--- src/rtl/j_latch_arb_if.sv ---
// Host/DSP write-request bus into the shared latch-bank arbiter.
// Requesters drive the master side; the arbiter is the slave.
interface j_latch_arb_if #(
  parameter int DW   = 16,
  parameter int NREG = 8
);
  logic            h_req;
  logic [2:0]      h_addr;
  logic [DW-1:0]   h_data;
  logic            h_ack;
  logic            d_req;
  logic [2:0]      d_addr;
  logic [DW-1:0]   d_data;
  logic            d_ack;
  logic [NREG-1:0] wr_en;
  logic [DW-1:0]   wr_data;
  logic            busy;

  modport master (
    output h_req, h_addr, h_data,
    output d_req, d_addr, d_data,
    input  h_ack, d_ack,
    input  wr_en, wr_data, busy
  );

  modport slave (
    input  h_req, h_addr, h_data,
    input  d_req, d_addr, d_data,
    output h_ack, d_ack,
    output wr_en, wr_data, busy
  );
endinterface

--- src/rtl/j_latch_arb.sv ---
// Round-robin host/DSP arbiter for a shared enable-latch bank.
// One write per two cycles; every output comes straight from a flop.
module j_latch_arb #(
  parameter int DW   = 16,
  parameter int NREG = 8
) (
  input logic           sys_clk,
  input logic           resetl,
  j_latch_arb_if.slave  bus
);

  typedef enum logic {IDLE, WRITE} state_t;
  typedef enum logic {GNT_H, GNT_D} who_t;

  state_t          state_q, state_d;
  who_t            last_q, last_d;
  logic [NREG-1:0] wr_en_q, wr_en_d;
  logic [DW-1:0]   wr_data_q, wr_data_d;
  logic            h_ack_q, h_ack_d;
  logic            d_ack_q, d_ack_d;
  logic            busy_q, busy_d;

  logic            idle;
  logic            pick_h;
  logic            pick_d;

  // Grant decision: host wins alone or on its round-robin turn.
  always_comb begin
    idle   = (state_q == IDLE);
    pick_h = idle && bus.h_req &&
             (!bus.d_req || last_q == GNT_D);
    pick_d = idle && bus.d_req && !pick_h;
  end

  // Next-state and next-output for the single write slot.
  always_comb begin
    state_d   = IDLE;
    last_d    = last_q;
    wr_en_d   = '0;
    wr_data_d = wr_data_q;
    h_ack_d   = 1'b0;
    d_ack_d   = 1'b0;
    busy_d    = 1'b0;
    unique case (1'b1)
      pick_h: begin
        state_d   = WRITE;
        last_d    = GNT_H;
        wr_en_d   = NREG'(1) << bus.h_addr;
        wr_data_d = bus.h_data;
        h_ack_d   = 1'b1;
        busy_d    = 1'b1;
      end
      pick_d: begin
        state_d   = WRITE;
        last_d    = GNT_D;
        wr_en_d   = NREG'(1) << bus.d_addr;
        wr_data_d = bus.d_data;
        d_ack_d   = 1'b1;
        busy_d    = 1'b1;
      end
      default: ;
    endcase
  end

  // FSM and registered outputs; reset aborts any write in flight.
  always_ff @(posedge sys_clk or negedge resetl) begin
    if (!resetl) begin
      state_q   <= IDLE;
      last_q    <= GNT_D;
      wr_en_q   <= '0;
      wr_data_q <= '0;
      h_ack_q   <= 1'b0;
      d_ack_q   <= 1'b0;
      busy_q    <= 1'b0;
    end else begin
      state_q   <= state_d;
      last_q    <= last_d;
      wr_en_q   <= wr_en_d;
      wr_data_q <= wr_data_d;
      h_ack_q   <= h_ack_d;
      d_ack_q   <= d_ack_d;
      busy_q    <= busy_d;
    end
  end

  assign bus.wr_en   = wr_en_q;
  assign bus.wr_data = wr_data_q;
  assign bus.h_ack   = h_ack_q;
  assign bus.d_ack   = d_ack_q;
  assign bus.busy    = busy_q;

endmodule
--- src/flat_wrapper.sv ---
// flat-port wrapper written by rule: the top's interface ports become plain ports
module j_latch_arb_flat 
#(
  parameter int DW   = 16,
  parameter int NREG = 8
)
  (sys_clk, resetl, bus_h_req, bus_h_addr, bus_h_data, bus_d_req, bus_d_addr, bus_d_data, bus_h_ack, bus_d_ack, bus_wr_en, bus_wr_data, bus_busy);
  j_latch_arb_if #(.DW(DW), .NREG(NREG)) bus_i ();
  input logic sys_clk;
  input logic resetl;
  input wire logic [$bits(bus_i.h_req)-1:0] bus_h_req;
  input wire logic [$bits(bus_i.h_addr)-1:0] bus_h_addr;
  input wire logic [$bits(bus_i.h_data)-1:0] bus_h_data;
  input wire logic [$bits(bus_i.d_req)-1:0] bus_d_req;
  input wire logic [$bits(bus_i.d_addr)-1:0] bus_d_addr;
  input wire logic [$bits(bus_i.d_data)-1:0] bus_d_data;
  output wire logic [$bits(bus_i.h_ack)-1:0] bus_h_ack;
  output wire logic [$bits(bus_i.d_ack)-1:0] bus_d_ack;
  output wire logic [$bits(bus_i.wr_en)-1:0] bus_wr_en;
  output wire logic [$bits(bus_i.wr_data)-1:0] bus_wr_data;
  output wire logic [$bits(bus_i.busy)-1:0] bus_busy;
  assign bus_i.h_req = bus_h_req;
  assign bus_i.h_addr = bus_h_addr;
  assign bus_i.h_data = bus_h_data;
  assign bus_i.d_req = bus_d_req;
  assign bus_i.d_addr = bus_d_addr;
  assign bus_i.d_data = bus_d_data;
  assign bus_h_ack = bus_i.h_ack;
  assign bus_d_ack = bus_i.d_ack;
  assign bus_wr_en = bus_i.wr_en;
  assign bus_wr_data = bus_i.wr_data;
  assign bus_busy = bus_i.busy;
  j_latch_arb #(.DW(DW), .NREG(NREG)) u_core (.sys_clk(sys_clk), .resetl(resetl), .bus(bus_i));
endmodule
--- config.mk ---
export PLATFORM = asap7
export DESIGN_NAME = j_latch_arb_flat
export DESIGN_NICKNAME = d
export VERILOG_FILES = /design/src/rtl/j_latch_arb_if.sv /design/src/rtl/j_latch_arb.sv /design/src/flat_wrapper.sv
export SDC_FILE = /design/constraint.sdc
export NUM_CORES = 1
export LEC_CHECK = 0
export BUFFER_PORTS_ARGS = -buffer_cell BUFx2_ASAP7_75t_R
export CAP_MARGIN = 20
export CORE_UTILIZATION = 30
export CORNER = TC
export CTS_CLUSTER_DIAMETER = 15
export DETAILED_ROUTE_END_ITERATION = 12
export PLACE_DENSITY_LB_ADDON = 0.25
export SYNTH_ARGS = -nofsm -noshare
export SYNTH_HDL_FRONTEND = slang
export SYNTH_SLANG_ARGS = --single-unit
--- constraint.sdc ---
# times in ps, capacitances in fF
create_clock -name sys_clk -period 298 [get_ports sys_clk]
set_input_delay 29.8 -clock sys_clk [delete_from_list [all_inputs] [get_ports sys_clk]]
set_output_delay 29.8 -clock sys_clk [all_outputs]
set_load 5 [all_outputs]
--- asap7_excerpts/config.mk ---
# Excerpt of asap7/config.mk
# The design's config.mk overrides what is set with ?=.
export DONT_USE_CELLS          = *x1p*_ASAP7* *xp*_ASAP7*
export DONT_USE_CELLS          += SDF* ICG*
export IO_PLACER_H             ?= M4
export IO_PLACER_V             ?= M5
export MIN_ROUTING_LAYER       ?= M2
export MIN_CLK_ROUTING_LAYER   ?= M4
export MAX_ROUTING_LAYER       ?= M7
--- asap7_excerpts/tech.lef ---
# Excerpt of asap7/lef/asap7_tech_1x_201209.lef
LAYER M1
  TYPE ROUTING ;
  DIRECTION VERTICAL ;
  PITCH 0.036 ;
  WIDTH 0.018 ;
END M1
LAYER M2
  TYPE ROUTING ;
  DIRECTION HORIZONTAL ;
  WIDTH 0.018 ;
  PITCH 0.045 0.036 ;
END M2
LAYER M3
  TYPE ROUTING ;
  DIRECTION VERTICAL ;
  PITCH 0.036 ;
  WIDTH 0.018 ;
END M3
LAYER M4
  TYPE ROUTING ;
  DIRECTION HORIZONTAL ;
  PITCH 0.048 ;
  WIDTH 0.024 ;
END M4
LAYER M5
  TYPE ROUTING ;
  DIRECTION VERTICAL ;
  PITCH 0.048 ;
  WIDTH 0.024 ;
END M5
LAYER M6
  TYPE ROUTING ;
  DIRECTION HORIZONTAL ;
  PITCH 0.064 ;
  WIDTH 0.032 ;
END M6
LAYER M7
  TYPE ROUTING ;
  DIRECTION VERTICAL ;
  PITCH 0.064 ;
  WIDTH 0.032 ;
  TYPE ROUTING ;
  DIRECTION VERTICAL ;
END M7
# Excerpt of asap7/lef/asap7sc7p5t_28_R_1x_220121a.lef
SITE asap7sc7p5t
  CLASS CORE ;
  SIZE 0.054 BY 0.270 ;
END asap7sc7p5t
--- asap7_excerpts/setRC.tcl ---
# Excerpt of asap7/setRC.tcl
# Resistance in kohm and capacitance in fF, per um of wire. Final timing uses extracted values instead.
set_layer_rc -layer M2 -resistance 4.62311E-02 -capacitance 1.84542E-01
set_layer_rc -layer M3 -resistance 3.63251E-02 -capacitance 1.53955E-01
set_layer_rc -layer M4 -resistance 2.03083E-02 -capacitance 1.89434E-01
set_layer_rc -layer M5 -resistance 1.93005E-02 -capacitance 1.71593E-01
set_layer_rc -layer M6 -resistance 1.18619E-02 -capacitance 1.76146E-01
set_layer_rc -layer M7 -resistance 1.25311E-02 -capacitance 1.47030E-01
set_wire_rc -signal -resistance 3.23151E-02 -capacitance 1.73323E-01
set_wire_rc -clock -resistance 5.13971E-02 -capacitance 1.44549E-01
--- asap7_excerpts/cells.lib ---
/* Parts of the Liberty data used for synthesis and timing (excerpt, values as in the source).
   Cells: for some kinds of gate, the type with the most total area after synthesis of the first
   run. Some cells of the worst setup path after layout of the first run are included. Delay tables
   are given for some arcs of that path. Where several tables fit an arc's edges, the slowest sets
   its delay; tables that set no delay on this path are left out. All files have the units and
   conditions of the first. Other cells, attributes and tables are omitted. */
/* asap7/lib/NLDM/asap7sc7p5t_AO_RVT_TT_nldm_211120.lib.gz */
library (asap7sc7p5t_AO_RVT_TT_nldm_211120) {
  delay_model : table_lookup;
  capacitive_load_unit (1,ff);
  leakage_power_unit : "1pW";
  time_unit : "1ps";
  voltage_unit : "1V";
  input_threshold_pct_fall : 50;
  input_threshold_pct_rise : 50;
  nom_temperature : 25;
  nom_voltage : 0.7;
  output_threshold_pct_fall : 50;
  output_threshold_pct_rise : 50;
  slew_lower_threshold_pct_fall : 10;
  slew_lower_threshold_pct_rise : 10;
  slew_upper_threshold_pct_fall : 90;
  slew_upper_threshold_pct_rise : 90;
  operating_conditions (PVT_0P7V_25C) {
    process : 1;
    temperature : 25;
    voltage : 0.7;
  }
  lu_table_template (delay_template_7x7_x1) {
    variable_1 : input_net_transition;
    variable_2 : total_output_net_capacitance;
  }
  cell (AO221x2_ASAP7_75t_R) {
    area : 0.16038;
    leakage_power () {
      value : 168.177;
    }
    pin (Y) {
      direction : output;
      function : "(A1 * A2) + (B1 * B2) + (C)";
      max_capacitance : 92.16;
      timing () {
        related_pin : "B1";
        timing_sense : positive_unate;
        timing_type : combinational;
        when : "(A1 * !A2 * B2 * !C)";
        cell_rise (delay_template_7x7_x1) {
          index_1 ("5, 10, 20, 40, 80, 160, 320");
          index_2 ("1.44, 2.88, 5.76, 11.52, 23.04, 46.08, 92.16");
          values ( \
            "28.1523, 32.3998, 39.4245, 51.7271, 74.9323, 120.628, 211.739", \
            "29.5962, 33.8401, 40.8627, 53.1682, 76.3734, 122.075, 213.186", \
            "32.763, 36.996, 44.0102, 56.3197, 79.5305, 125.229, 216.347", \
            "39.0174, 43.2455, 50.4293, 62.5632, 85.9439, 131.525, 222.746", \
            "48.6097, 53.001, 60.1905, 72.6573, 95.9375, 141.649, 232.792", \
            "61.7116, 66.423, 73.8142, 86.4385, 109.838, 155.832, 246.913", \
            "79.1925, 84.6072, 92.5517, 105.502, 128.947, 174.677, 266.254" \
          );
        }
      }
    }
    pin (A1) {
      direction : input;
      capacitance : 0.47135;
    }
    pin (A2) {
      direction : input;
      capacitance : 0.437134;
    }
    pin (B1) {
      direction : input;
      capacitance : 0.517559;
    }
    pin (B2) {
      direction : input;
      capacitance : 0.484716;
    }
    pin (C) {
      direction : input;
      capacitance : 0.481283;
    }
  }
}
/* asap7/lib/NLDM/asap7sc7p5t_INVBUF_RVT_TT_nldm_220122.lib.gz */
library (asap7sc7p5t_INVBUF_RVT_TT_nldm_211120) {
  lu_table_template (delay_template_7x7_x1) {
    variable_1 : input_net_transition;
    variable_2 : total_output_net_capacitance;
  }
  cell (BUFx2_ASAP7_75t_R) {
    area : 0.0729;
    pin (Y) {
      direction : output;
      function : "A";
      max_capacitance : 92.16;
      timing () {
        related_pin : "A";
        timing_sense : positive_unate;
        timing_type : combinational;
        cell_rise (delay_template_7x7_x1) {
          index_1 ("5, 10, 20, 40, 80, 160, 320");
          index_2 ("1.44, 2.88, 5.76, 11.52, 23.04, 46.08, 92.16");
          values ( \
            "17.1391, 20.4947, 26.5415, 38.1179, 60.9729, 106.576, 197.685", \
            "18.9382, 22.2233, 28.3809, 39.8884, 62.7182, 108.327, 199.436", \
            "22.2077, 25.515, 31.5351, 43.0399, 65.9169, 111.526, 202.637", \
            "27.6291, 31.04, 37.1229, 48.6769, 71.4952, 117.088, 208.215", \
            "34.9755, 38.488, 44.615, 56.2311, 79.1033, 124.755, 215.846", \
            "44.65, 48.4698, 54.6971, 66.3408, 89.2373, 135.164, 226.117", \
            "56.8816, 61.3067, 67.9985, 79.7046, 102.412, 148.057, 239.265" \
          );
        }
      }
    }
    pin (A) {
      direction : input;
      capacitance : 0.534279;
    }
  }
  cell (INVx1_ASAP7_75t_R) {
    area : 0.04374;
    leakage_power () {
      value : 51.1588;
    }
    pin (Y) {
      direction : output;
      function : "!A";
      max_capacitance : 46.08;
    }
    pin (A) {
      direction : input;
      capacitance : 0.619928;
    }
  }
}
/* asap7/lib/NLDM/asap7sc7p5t_SEQ_RVT_TT_nldm_220123.lib */
library (asap7sc7p5t_SEQ_RVT_TT_nldm_220123) {
  cell (DFFASRHQNx1_ASAP7_75t_R) {
    area : 0.37908;
    leakage_power () {
      value : 288.555;
    }
    pin (QN) {
      direction : output;
      function : "IQN";
      max_capacitance : 46.08;
    }
    pin (CLK) {
      direction : input;
      capacitance : 0.462899;
    }
    pin (D) {
      direction : input;
      capacitance : 0.561679;
    }
    pin (RESETN) {
      direction : input;
      capacitance : 0.73979;
    }
    pin (SETN) {
      direction : input;
      capacitance : 1.07945;
    }
    ff (IQN,IQNN) {
      clear : "!SETN";
      clocked_on : "CLK";
      next_state : "!D";
      preset : "!RESETN";
    }
  }
}
/* asap7/lib/NLDM/asap7sc7p5t_SIMPLE_RVT_TT_nldm_211120.lib.gz */
library (asap7sc7p5t_SIMPLE_RVT_TT_nldm_211120) {
  lu_table_template (delay_template_7x7_x1) {
    variable_1 : input_net_transition;
    variable_2 : total_output_net_capacitance;
  }
  cell (AND2x4_ASAP7_75t_R) {
    area : 0.1458;
    pin (Y) {
      direction : output;
      function : "(A * B)";
      max_capacitance : 184.32;
      timing () {
        related_pin : "A";
        timing_sense : positive_unate;
        timing_type : combinational;
        cell_fall (delay_template_7x7_x1) {
          index_1 ("5, 10, 20, 40, 80, 160, 320");
          index_2 ("2.88, 5.76, 11.52, 23.04, 46.08, 92.16, 184.32");
          values ( \
            "19.2919, 22.3736, 27.6542, 37.3684, 56.2823, 93.8755, 168.938", \
            "21.0385, 24.1266, 29.4089, 39.1253, 58.0468, 95.6436, 170.705", \
            "24.7494, 27.8549, 33.1097, 42.8362, 61.7515, 99.3478, 174.413", \
            "31.4456, 34.5488, 39.899, 49.642, 68.5522, 106.17, 181.228", \
            "40.9609, 44.3947, 49.9435, 59.8441, 78.7816, 116.308, 191.364", \
            "54.641, 58.378, 64.2611, 74.2872, 93.2623, 130.94, 205.854", \
            "73.4681, 77.7705, 84.2527, 94.7185, 113.777, 151.309, 226.454" \
          );
        }
      }
    }
    pin (A) {
      direction : input;
      capacitance : 1.02282;
    }
    pin (B) {
      direction : input;
      capacitance : 0.986417;
    }
  }
  cell (NOR2x1_ASAP7_75t_R) {
    area : 0.08748;
    leakage_power () {
      value : 82.0628;
    }
    pin (Y) {
      direction : output;
      function : "(!A * !B)";
      max_capacitance : 46.08;
    }
    pin (A) {
      direction : input;
      capacitance : 1.00136;
    }
    pin (B) {
      direction : input;
      capacitance : 1.01718;
    }
  }
}
The excerpt's cells in the synthesized netlist of the first run --
Instances and area:
- DFFASRHQNx1 | number 28, area of all instances 10.614 um^2
- AO221x2 | number 16, area of all instances 2.566 um^2
- NOR2x1 | number 19, area of all instances 1.662 um^2
- INVx1 | number 33, area of all instances 1.443 um^2
- AND2x4 | number 2, area of all instances 0.292 um^2
- BUFx2 | number 1, area of all instances 0.073 um^2
- types not in the excerpt (14) | number 35, area of all instances 3.645 um^2
- total | number 134, area of all instances 20.295 um^2

Worst setup path after layout of the first run, arc by arc --
Extracted parasitics: loads include the wires, and delays are computed at the effective capacitance, not at the whole load.
Launch: path type reg-to-reg, launch clock arrival 52.5 ps
Arcs:
- DFFASRHQNx1 | timing arc CLK->QN, edge in and out rise->fall, wire delay to the input 0.0 ps, slew at the input 50.0 ps, load 5.91 fF, arc delay 93.9 ps, output arrival 146.4 ps
- AND2x4 | timing arc A->Y, edge in and out fall->fall, wire delay to the input 0.4 ps, slew at the input 58.9 ps, load 2.27 fF, arc delay 35.2 ps, output arrival 182.0 ps
- OAI21x1 | timing arc B->Y, edge in and out fall->rise, wire delay to the input 0.2 ps, slew at the input 10.4 ps, load 5.32 fF, arc delay 17.0 ps, output arrival 199.2 ps
- AND2x4 | timing arc A->Y, edge in and out rise->rise, wire delay to the input 0.2 ps, slew at the input 62.1 ps, load 11.67 fF, arc delay 38.6 ps, output arrival 238.0 ps
- AO221x2 | timing arc B1->Y, edge in and out rise->rise, wire delay to the input 2.4 ps, slew at the input 33.5 ps, load 0.77 fF, arc delay 35.0 ps, output arrival 275.5 ps
- BUFx2 | timing arc A->Y, edge in and out rise->rise, wire delay to the input 0.1 ps, slew at the input 12.5 ps, load 0.73 fF, arc delay 18.1 ps, output arrival 293.6 ps
At the end point: data arrival time 293.7 ps, data required time 337.8 ps, setup slack 44.1 ps

==> metrics.md, run 1 <==
| Metric | Value |
|---|---|
| Routed wire per std cell | 1.401 um |
| Avg Inst Size Synth | between 0.15 and 0.2 um2 |
| Overflow after GRT | 0 |
| PD cells | 10740 nW/um2 |
| Crit path cell chain | AND2x4, OAI21x1, AND2x4, AO221x2, BUFx2 |
| Worst setup SP type | register |
| Simple-gate portion of the synthesized area | 0.1523 |
| Post-synthesis cell count | around 130 |
| CTS clk-pin slew, worst paths | 51 ps |
| Final worst slack | about 44 ps |
| M2 wire length | 184 um |
| WL M4 | ~60 um |
| Largest family of logic cells by synthesized area | compound AO/OA/AOI/OAI gates |
| Die height | just over 10 um |
| Tmin final | 253.9 ps |
| Reg area | 10.61 um2 |
| Clock buffer depth | 2 |
| Final setup TNS | 0 ps |
| Final core occ | 0.4570 |
| Critical Path RT | 338 ps |
| Post-CTS resize count | 0 |
| Vias in the first global route | roughly 1700 |
| Routed WL | ~450 um |
| 1st-pass router iterations | 3 |
| Synth cell types | 20 |
| Final hold violation count | 0 |
| Maxcap violations | 0 |
| Synth warn | 1 |
| Overall power | between 300 and 400 uW |
| Antenna cells | 0 |
| CP startpoint | u_core.state_q |
| R2r worst-path depth | 5 |
| Port-buffer cells | 68 |
| Initial Utilization | 0.3073 |
| Fill cells | approximately 390 |
| GPL Wtd Cong | between 0.5 and 0.6 |
| Largest net degree at the start of global routing | 29 |
| Crit Reg-Reg Endpoint | u_core.bus.wr_data[1] |
| Mapped Area | slightly above 20 um2 |
| Status | completed |
| Tightest Pin Transition | between 100 and 150 ps |
| Row Count | 30 |
| CP max FO | 17 |
| Die Wd | slightly above 10 um |
| CP max stage cell | DFFASRHQNx1 |
| Max-slew violation count | 0 |
| CP bufs+invs | 1 |
| Crit share post-route | 0.8520 |
| DR DRC count | 0 |
| CTS Root Cell | BUFx2 |
| Critical Path Max Stage Delay | ~94 ps |
| TritonCTS Buffers | 3 |
| Final net count | between 300 and 400 |
| Worst EP arrival | 294 ps |
| Sequential area share after synthesis | 0.5230 |
| Hold Crit Class | in2async |
| Adder-cell share of the synthesized area | 0 |
| Final Skew | between 5 and 6 ps |
| Fraction of final layout cells sized beyond drive strength 1 | 0.5420 |
| Dpl ws | 57.15 ps |
| XOR/XNOR Fraction of Synth Area | 0 |
| Critical R2R Launch | u_core.state_q |
| Die area | about 100 um2 |
| Iteration-0 DRC count of the detailed router | 34 |
| Multi-input logic area | slightly above 7 um2 |
| Area Overhead vs Synth | 48.71% |
| Complex-gate fraction of the synthesized area | 0.2055 |
| CORE AREA | ~66 um2 |
| # clock sinks | 28 |
| Post-CTS setup buffers | 0 |
| Placed cell areas | ~27 um2 |
| Fmax | 3939 MHz |
| Layout Cell Area excl Fill | a little over 30 um2 |
| TritonCTS clock tree | done |
| Gr usage total | 0.05497 |
| Final antenna-violating net count | 0 |
| Register bit count reported by yosys | 28 |
| Setup CP Type | reg2reg |
| First-pass GRT wire length | slightly above 700 um |
| CP most frequent cell | AND2x4 |
| Largest delay share family, worst path | flip-flops |
| Finish-stage setup viols | 0 |
| Routed length on M3 | ~190 um |
| H-tree depth | 1 |
| RSZ-0062 raised after global routing | no |
| Dpl hpwl | approximately 340 um |
| R2R Setup Slk | between 40 and 50 ps |
| Leak | between 15 and 20 nW |
| CP endpoint kind | register |
| Via density per instance | around 5.1 |
| Worst slew margin | 0.6112 |
| Top Ports | 69 |
| Clk Latency, worst-skew pair | around 53 ps |
| Worst VDD drop | 2.019 mV |
| Via count | ~1600 |
## metrics by stage
stage,hold slack (ps),instances
final,2.237,322
after global routing,4.924,322
after CTS,4.636,322
after detailed placement,55.61,284
after global placement,55.42,284
after floorplan,3.132,161
## routing by layer
metal	up-vias	GRT usage	share of wire
M7	-	0	0
M3	108	0.1014	0.41
M6	0	0	0
M5	0	0.01751	0.042
M4	24	0.02965	0.13
M2	854	0.1221	0.41
M1	662	-	-
## kinds of logic (layout without fill, tap and decap cells)
family / Yosys count / count (layout)
AOI/OAI and AO/OA: 31 / 31
buffers and inverters: 40 / 141
and+or+nand+nor: 34 / 34
other: 1 / 28
DFF: 28 / 28
## final cells by class
| type | instances | area share |
|---|---|---|
| flip-flops and latches | 28 | 0.3517 |
| repair buffers | 103 | 0.2493 |
| multi-input cells | 65 | 0.2406 |
| well taps | 60 | 0.05797 |
| inverters | 34 | 0.05024 |
| tie cells | 28 | 0.04058 |
| clock buffers | 3 | 0.007246 |
| clock inverters | 1 | 0.002415 |
## state kept, by name, summed over array words and instances (netlist names)
signal / count
u_core.bus.wr_en: 8
u_core.bus.wr_data: 16
u_core.state_q: 1
u_core.bus.d_ack: 1
u_core.bus.h_ack: 1
u_core.last_q: 1
## power breakdown
group / switching, mW / total (mW) / internal (mW)
Combinational: 0.0778 / 0.148 / 0.0698
Sequential: 0.0162 / 0.129 / 0.113
Clock: 0.0354 / 0.0475 / 0.0120
Total: 0.129 / 0.324 / 0.195
## how the worst max path moves through the flow
stage	end	slack, ps	depth (start not counted)
after floorplan	u_core.bus.wr_data[0]	83	6
after global placement	u_core.bus.wr_en[6]	60	5
after detailed placement	u_core.bus.wr_en[2]	57	5
after CTS	u_core.bus.wr_data[1]	46	5
after global routing	u_core.bus.wr_data[12]	35	5
final	u_core.bus.wr_data[1]	44	5
## worst reg2reg max path: cells and delay by family (launching register included)
family | cells | stage delay (ps)
flops | 1 | 94
simple gates | 2 | 74
compound gates | 2 | 55
buf+inv | 1 | 18
## Yosys cell counts (all sizes together)
master,count,area share
INV,34,0.075
DFFASRHQN,28,0.52
NOR2,19,0.082
AO221,16,0.13
AND2,9,0.045
BUF,6,0.042
OA21,6,0.030
AND3,5,0.022
AO21,2,0.0086
AO32,2,0.011
AOI21,2,0.011
OA211,2,0.011
OAI21,1,0.0057
OR2,1,0.0043
TIEHI,1,0.0022
## cells in the final DEF (no fill, tap or decap), drive strengths merged, types with 2 or more instances in the layout
cell | Yosys | routed
OA21 | 6 | 6
NOR2 | 19 | 19
BUF | 6 | 106
AO32 | 2 | 2
AND3 | 5 | 5
INV | 34 | 35
AO221 | 16 | 16
DFFASRHQN | 28 | 28
AO21 | 2 | 2
OA211 | 2 | 2
TIEHI | 1 | 28
AND2 | 9 | 9
AOI21 | 2 | 2
## what timing repair did
| action | CTS | global route |
|---|---|---|
| hold buffers | 34 | 0 |
| endpoints found under the hold margin | 44 | 0 |
| endpoints found under the setup margin | 0 | 0 |
Note: power is estimated with default switching activity, not from simulation.
==> run 2, diff against run 1 <==
--- a/config.mk
+++ b/config.mk
@@ -7,11 +7,13 @@
 export LEC_CHECK = 0
 export BUFFER_PORTS_ARGS = -buffer_cell BUFx2_ASAP7_75t_R
 export CAP_MARGIN = 20
+export CORE_ASPECT_RATIO = 1.1
 export CORE_UTILIZATION = 30
 export CORNER = TC
 export CTS_CLUSTER_DIAMETER = 15
 export DETAILED_ROUTE_END_ITERATION = 12
 export PLACE_DENSITY_LB_ADDON = 0.25
+export REMOVE_ABC_BUFFERS = 1
 export SYNTH_ARGS = -nofsm -noshare
 export SYNTH_HDL_FRONTEND = slang
 export SYNTH_SLANG_ARGS = --single-unit
==> constraint.sdc (replaced) <==
# times in ps, capacitances in fF
create_clock -name sys_clk -period 250 [get_ports sys_clk]
set_input_delay 25 -clock sys_clk [delete_from_list [all_inputs] [get_ports sys_clk]]
set_output_delay 25 -clock sys_clk [all_outputs]
set_load 5 [all_outputs]
==> run 2 against run 1 <==
Net effect:
- maximum frequency rose by 9.0%
- combinational power rose by 24%
- largest power group unchanged
- wire length fell by 1.6%
- critical path type unchanged
- sequential share of layout area fell by 0.42 points
- design area rose by 1.2%
- clock power rose by 14%
==> metrics.md, run 2 (synthesized netlist as in run 1, its figures left out) <==
| Metric | Value |
|---|---|
| Clk Latency, worst-skew pair | about 53 ps |
| CP startpoint | u_core.state_q |
| Port-buffer cells | 68 |
| Setup CP Type | reg2reg |
| Overflow after GRT | 0 |
| R2r worst-path depth | 5 |
| CTS Root Cell | BUFx2 |
| Overall power | ~390 uW |
| Most frequent cells in the layout | BUFx2, INVx1, DFFASRHQNx1, TIEHIx1, NOR2x1 |
| GPL Wtd Cong | 0.5062 |
| Final Skew | 6.498 ps |
| Critical Path Max Stage Delay | roughly 77 ps |
| Via density per instance | 5.092 |
| Vias in the first global route | 1772 |
| Initial Utilization | 0.3118 |
| Top Ports | about 70 |
| Iteration-0 DRC count of the detailed router | 26 |
| 1st-pass router iterations | 4 |
| Post-CTS resize count | 0 |
| Status | completed |
| Critical Path RT | 287 ps |
| Final worst slack | between 15 and 20 ps |
| Routed wire per std cell | 1.358 um |
| Critical R2R Launch | u_core.state_q |
| Max-slew violation count | 0 |
| Dpl hpwl | 342.2 um |
| Finish-stage setup viols | 0 |
| CP bufs+invs | 1 |
| Maxcap violations | 0 |
| R2R Setup Slk | about 17 ps |
| Gr usage total | 0.05423 |
| # clock sinks | 28 |
| Fraction of final layout cells sized beyond drive strength 1 | 0.5472 |
| Largest net degree at the start of global routing | 29 |
| Crit share post-route | 0.9313 |
| Worst VDD drop | about 2.7 mV |
| Hold Crit Class | in2reg |
| Row Count | 31 |
| CP endpoint kind | register |
| RSZ-0062 raised after global routing | no |
| Final hold violation count | 0 |
| Hold Path End | u_core.last_q |
| Hold path startpoint | bus_d_req |
| Die area | approximately 100 um2 |
| Most common cell after layout, fill and taps aside | BUFx2 |
| Area Overhead vs Synth | 50.51% |
| Routed WL | 444 um |
| CP most frequent cell | AND2x4 |
| CTS clk-pin slew, worst paths | about 50 ps |
| Tightest Pin Transition | 124.9 ps |
| Largest delay share family, worst path | flip-flops |
| TritonCTS clock tree | done |
| Fmax | roughly 4300 MHz |
| Hold path depth | 3 |
| Clock buffer depth | 2 |
| Final setup TNS | 0 ps |
| TritonCTS Buffers | 3 |
| DR DRC count | 0 |
| CP max FO | 17 |
| PD cells | 12720 nW/um2 |
| Final net count | 308 |
| Dpl ws | approximately 33 ps |
| CORE AREA | around 65 um2 |
| Worst setup SP type | register |
| Via count | around 1700 |
| Tmin final | roughly 230 ps |
| Die height | around 11 um |
| Crit path cell chain | AND2x4, OAI21x1, AND2x4, AO221x2, BUFx2 |
| Crit Reg-Reg Endpoint | u_core.bus.wr_data[9] |
| Worst slew margin | 0.6097 |
| Number of flip-flops in the largest register | 16 |
| Leak | between 15 and 20 nW |
| CP max stage cell | DFFASRHQNx1 |
| H-tree depth | 1 |
| Antenna cells | 0 |
| Worst EP arrival | about 270 ps |
| Die Wd | 9.842 um |
| Final antenna-violating net count | 0 |
| First-pass GRT wire length | between 700 and 800 um |
## run 2: final cells by class
class	instances	area (um2)
timing repair buffer	106	7.829
tie	28	1.225
fill	376	34.54
tap	62	1.808
inverter	34	1.516
clock inverter	1	0.07290
multi-input combinational	65	7.261
clock buffer	3	0.2187
sequential	28	10.61
## run 2: per-layer routing
| metal | wire [um] | track usage |
|---|---|---|
| M2 | 156 | 0.1076 |
| M3 | 216 | 0.1123 |
| M4 | 36 | 0.01544 |
| M5 | 34 | 0.02986 |
| M6 | 0 | 0 |
| M7 | 0 | 0 |
## run 2: timing repair
| action | CTS | global route |
|---|---|---|
| setup buffers | 0 | 0 |
| hold buffers | 34 | 1 |
| hold endpoints to repair | 44 | 3 |
## run 2: metrics by stage
step	hold slack, ps	instances	cell area [um2]	util
after floorplan	-1.668	155	20.62	-
after global routing	4.988	327	30.55	0.4693
final	7.913	327	30.55	0.4693
after global placement	50.46	288	27.70	0.4256
after detailed placement	50.10	288	27.70	0.4256
after CTS	0.1949	326	30.47	0.4682
## run 2: worst register-to-register path, stage delays in order, from the launching register on
cell	delay, ps
DFFASRHQNx1	77
AND2x4	29
OAI21x1	17
AND2x4	38
AO221x2	38
BUFx2	18
## run 2: worst max-delay path by stage
stage	slack [ps]	cells after the start	end
after floorplan	13	3	u_core.bus.wr_data[0]
after global placement	34	5	u_core.bus.wr_en[2]
after detailed placement	33	5	u_core.bus.wr_en[6]
after CTS	18	3	bus_busy
after global routing	9	3	bus_busy
final	17	5	u_core.bus.wr_data[9]
## run 2: report_power, final
part	internal (mW)	total (mW)	switching [mW]
clock network	0.0143	0.0540	0.0397
registers	0.134	0.151	0.0162
logic	0.0864	0.184	0.0974
==> run 3, diff against run 2 <==
--- a/config.mk
+++ b/config.mk
@@ -12,6 +12,7 @@
 export CORNER = TC
 export CTS_CLUSTER_DIAMETER = 15
 export DETAILED_ROUTE_END_ITERATION = 12
+export GPL_TIMING_DRIVEN = 0
 export PLACE_DENSITY_LB_ADDON = 0.25
 export REMOVE_ABC_BUFFERS = 1
 export SYNTH_ARGS = -nofsm -noshare
==> run 3 against run 2 <==
Net effect:
- design area barely moved
- sequential share of layout area barely moved
- non-clock buffer count did not move
- largest power group unchanged
- utilization barely moved
- clock power fell by 1%
- final cell count did not move
- clock skew fell by 3.1 ps
- via count rose by 2.5%
==> metrics.md, run 3 (synthesized netlist as in run 1, its figures left out) <==
| Metric | Value |
|---|---|
| Final Skew | about 3.4 ps |
| Leak | 19.49 nW |
| Maxcap violations | 0 |
| DR DRC count | 0 |
| Max-slew violation count | 0 |
| Row Count | 31 |
| Port-buffer cells | 68 |
| RSZ-0062 raised after global routing | no |
| Critical Path Max Stage Delay | roughly 94 ps |
| Initial Utilization | 0.3118 |
| Via density per instance | around 5.2 |
| Clk Latency, worst-skew pair | 50 ps |
| Critical Path RT | about 290 ps |
| Fraction of final layout cells sized beyond drive strength 1 | 0.5472 |
| 1st-pass router iterations | 3 |
| Vias in the first global route | around 1700 |
| Top Ports | 69 |
| Critical R2R Launch | u_core.last_q |
| TritonCTS Buffers | 3 |
| Grt M4 use | 0.009263 |
| R2r worst-path depth | 3 |
| Status | completed |
| M3 Track Usage GR | 0.1060 |
| M2 usage | 0.1175 |
| Area Overhead vs Synth | 50.58% |
| Tmin final | 235.1 ps |
| Fmax | between 4000 and 5000 MHz |
| CP max FO | 17 |
| Dpl cells | 285 |
| Antenna cells | 0 |
| GPL Wtd Cong | ~0.51 |
| PD cells | ~12000 nW/um2 |
| Iteration-0 DRC count of the detailed router | between 50 and 60 |
| Most frequent cells in the layout | BUFx2, INVx1, DFFASRHQNx1, TIEHIx1, NOR2x1 |
| Final net count | 308 |
| Final hold violation count | 0 |
| Gr busiest metal | M2 |
| Setup CP Type | reg2reg |
| Routed WL | 457 um |
| Crit path cell chain | OAI21x1, AND2x4, AO221x2 |
| R2R Setup Slk | roughly 15 ps |
| Routed wire per std cell | ~1.4 um |
| CTS clk-pin slew, worst paths | slightly below 50 ps |
| Finish-stage setup viols | 0 |
| Final core occ | 0.4695 |
| CP endpoint kind | register |
| Fin cells | 327 |
| Hold Crit Class | in2async |
| Placed cell areas | between 20 and 30 um2 |
| Crit Reg-Reg Endpoint | u_core.bus.wr_data[8] |
| Largest net degree at the start of global routing | 29 |
| Via count | 1707 |
| CP bufs+invs | 0 |
| Final antenna-violating net count | 0 |
| Worst setup SP type | register |
| Die area | 104.6 um2 |
| Worst slew margin | 0.6165 |
| CP max stage cell | DFFASRHQNx1 |
| CTS Root Cell | BUFx2 |
| Die height | between 10 and 15 um |
| Gr usage total | 0.05387 |
| TritonCTS clock tree | done |
| H-tree depth | 1 |
| Clock buffer depth | 2 |
| Layout Cell Area excl Fill | 30.56 um2 |
| Overflow after GRT | 0 |
| First-pass GRT wire length | between 700 and 800 um |
| Largest delay share family, worst path | flip-flops |
| Final setup TNS | 0 ps |
| Number of flip-flops in the largest register | 16 |
| # clock sinks | 28 |
| CORE AREA | approximately 65 um2 |
| Dpl hpwl | approximately 330 um |
| Die Wd | ~10 um |
| Tightest Pin Transition | between 100 and 150 ps |
| Most common cell after layout, fill and taps aside | BUFx2 |
| Crit share post-route | 0.9403 |
| Worst VDD drop | about 2.9 mV |
| Worst EP arrival | ~270 ps |
| Overall power | around 370 uW |
==> run 3: cell types whose count changed in the layout (fill, tap and decap cells not counted) <==
cell   before  now
BUFx2     106  105
BUFx3       2    3
==> run 3: layer usage <==
metal | wire (um) | vias to the layer above
M6 | 0 | 0
M1 | - | 668
M3 | 206 | 95
M5 | 41 | 0
M7 | 0 | -
M2 | 181 | 903
M4 | 27 | 41
==> run 3: per-stage QoR <==
| stage | setup WS (ps) | hold slack, ps |
|---|---|---|
| after floorplan | 12.63 | -1.668 |
| after global placement | -15.93 | 51.04 |
| after detailed placement | -15.61 | 50.92 |
| after CTS | 0.6153 | 1.120 |
| after global routing | 5.359 | 1.923 |
| final | 14.93 | 1.080 |
==> run 3: worst max path at each step <==
stage	start	slack, ps	cells past startpoint	to
after floorplan	u_core.state_q	13	3	u_core.bus.wr_data[0]
after global placement	u_core.state_q	-16	3	u_core.bus.wr_data[2]
after detailed placement	u_core.state_q	-16	3	u_core.bus.wr_data[14]
after CTS	u_core.state_q	0.6	5	u_core.bus.wr_en[1]
after global routing	u_core.state_q	5	5	u_core.bus.wr_en[1]
final	u_core.last_q	15	3	u_core.bus.wr_data[8]
==> run 3: final cells by class <==
class | instances | area [um2]
repair buffers | 106 | 7.844
well taps | 62 | 1.808
clock buffers | 3 | 0.2187
multi-input cells | 65 | 7.261
tie cells | 28 | 1.225
clock inverters | 1 | 0.07290
inverters | 34 | 1.516
flip-flops and latches | 28 | 10.61
fillers | 369 | 34.53
==> run 3: worst register-to-register path: cells and delay by family (launching register included) <==
kind	cells	stage delay [ps]
AND/OR/NAND/NOR	1	40
flip-flops	1	94
AO/OA/AOI/OAI	2	87
==> run 3: power by group <==
part	switching (mW)	internal (mW)
logic	0.0915	0.0745
registers	0.0185	0.134
clock network	0.0391	0.0143
total	0.149	0.223
==> run 3: repair_timing <==
| item | in CTS | in global routing |
|---|---|---|
| gates resized for setup | 0 | 0 |
| hold endpoints to repair | 44 | 0 |
| hold buffers | 34 | 0 |
| pin swaps | 0 | 0 |
| setup buffers | 1 | 3 |
| endpoints found under the setup margin | 16 | 5 |
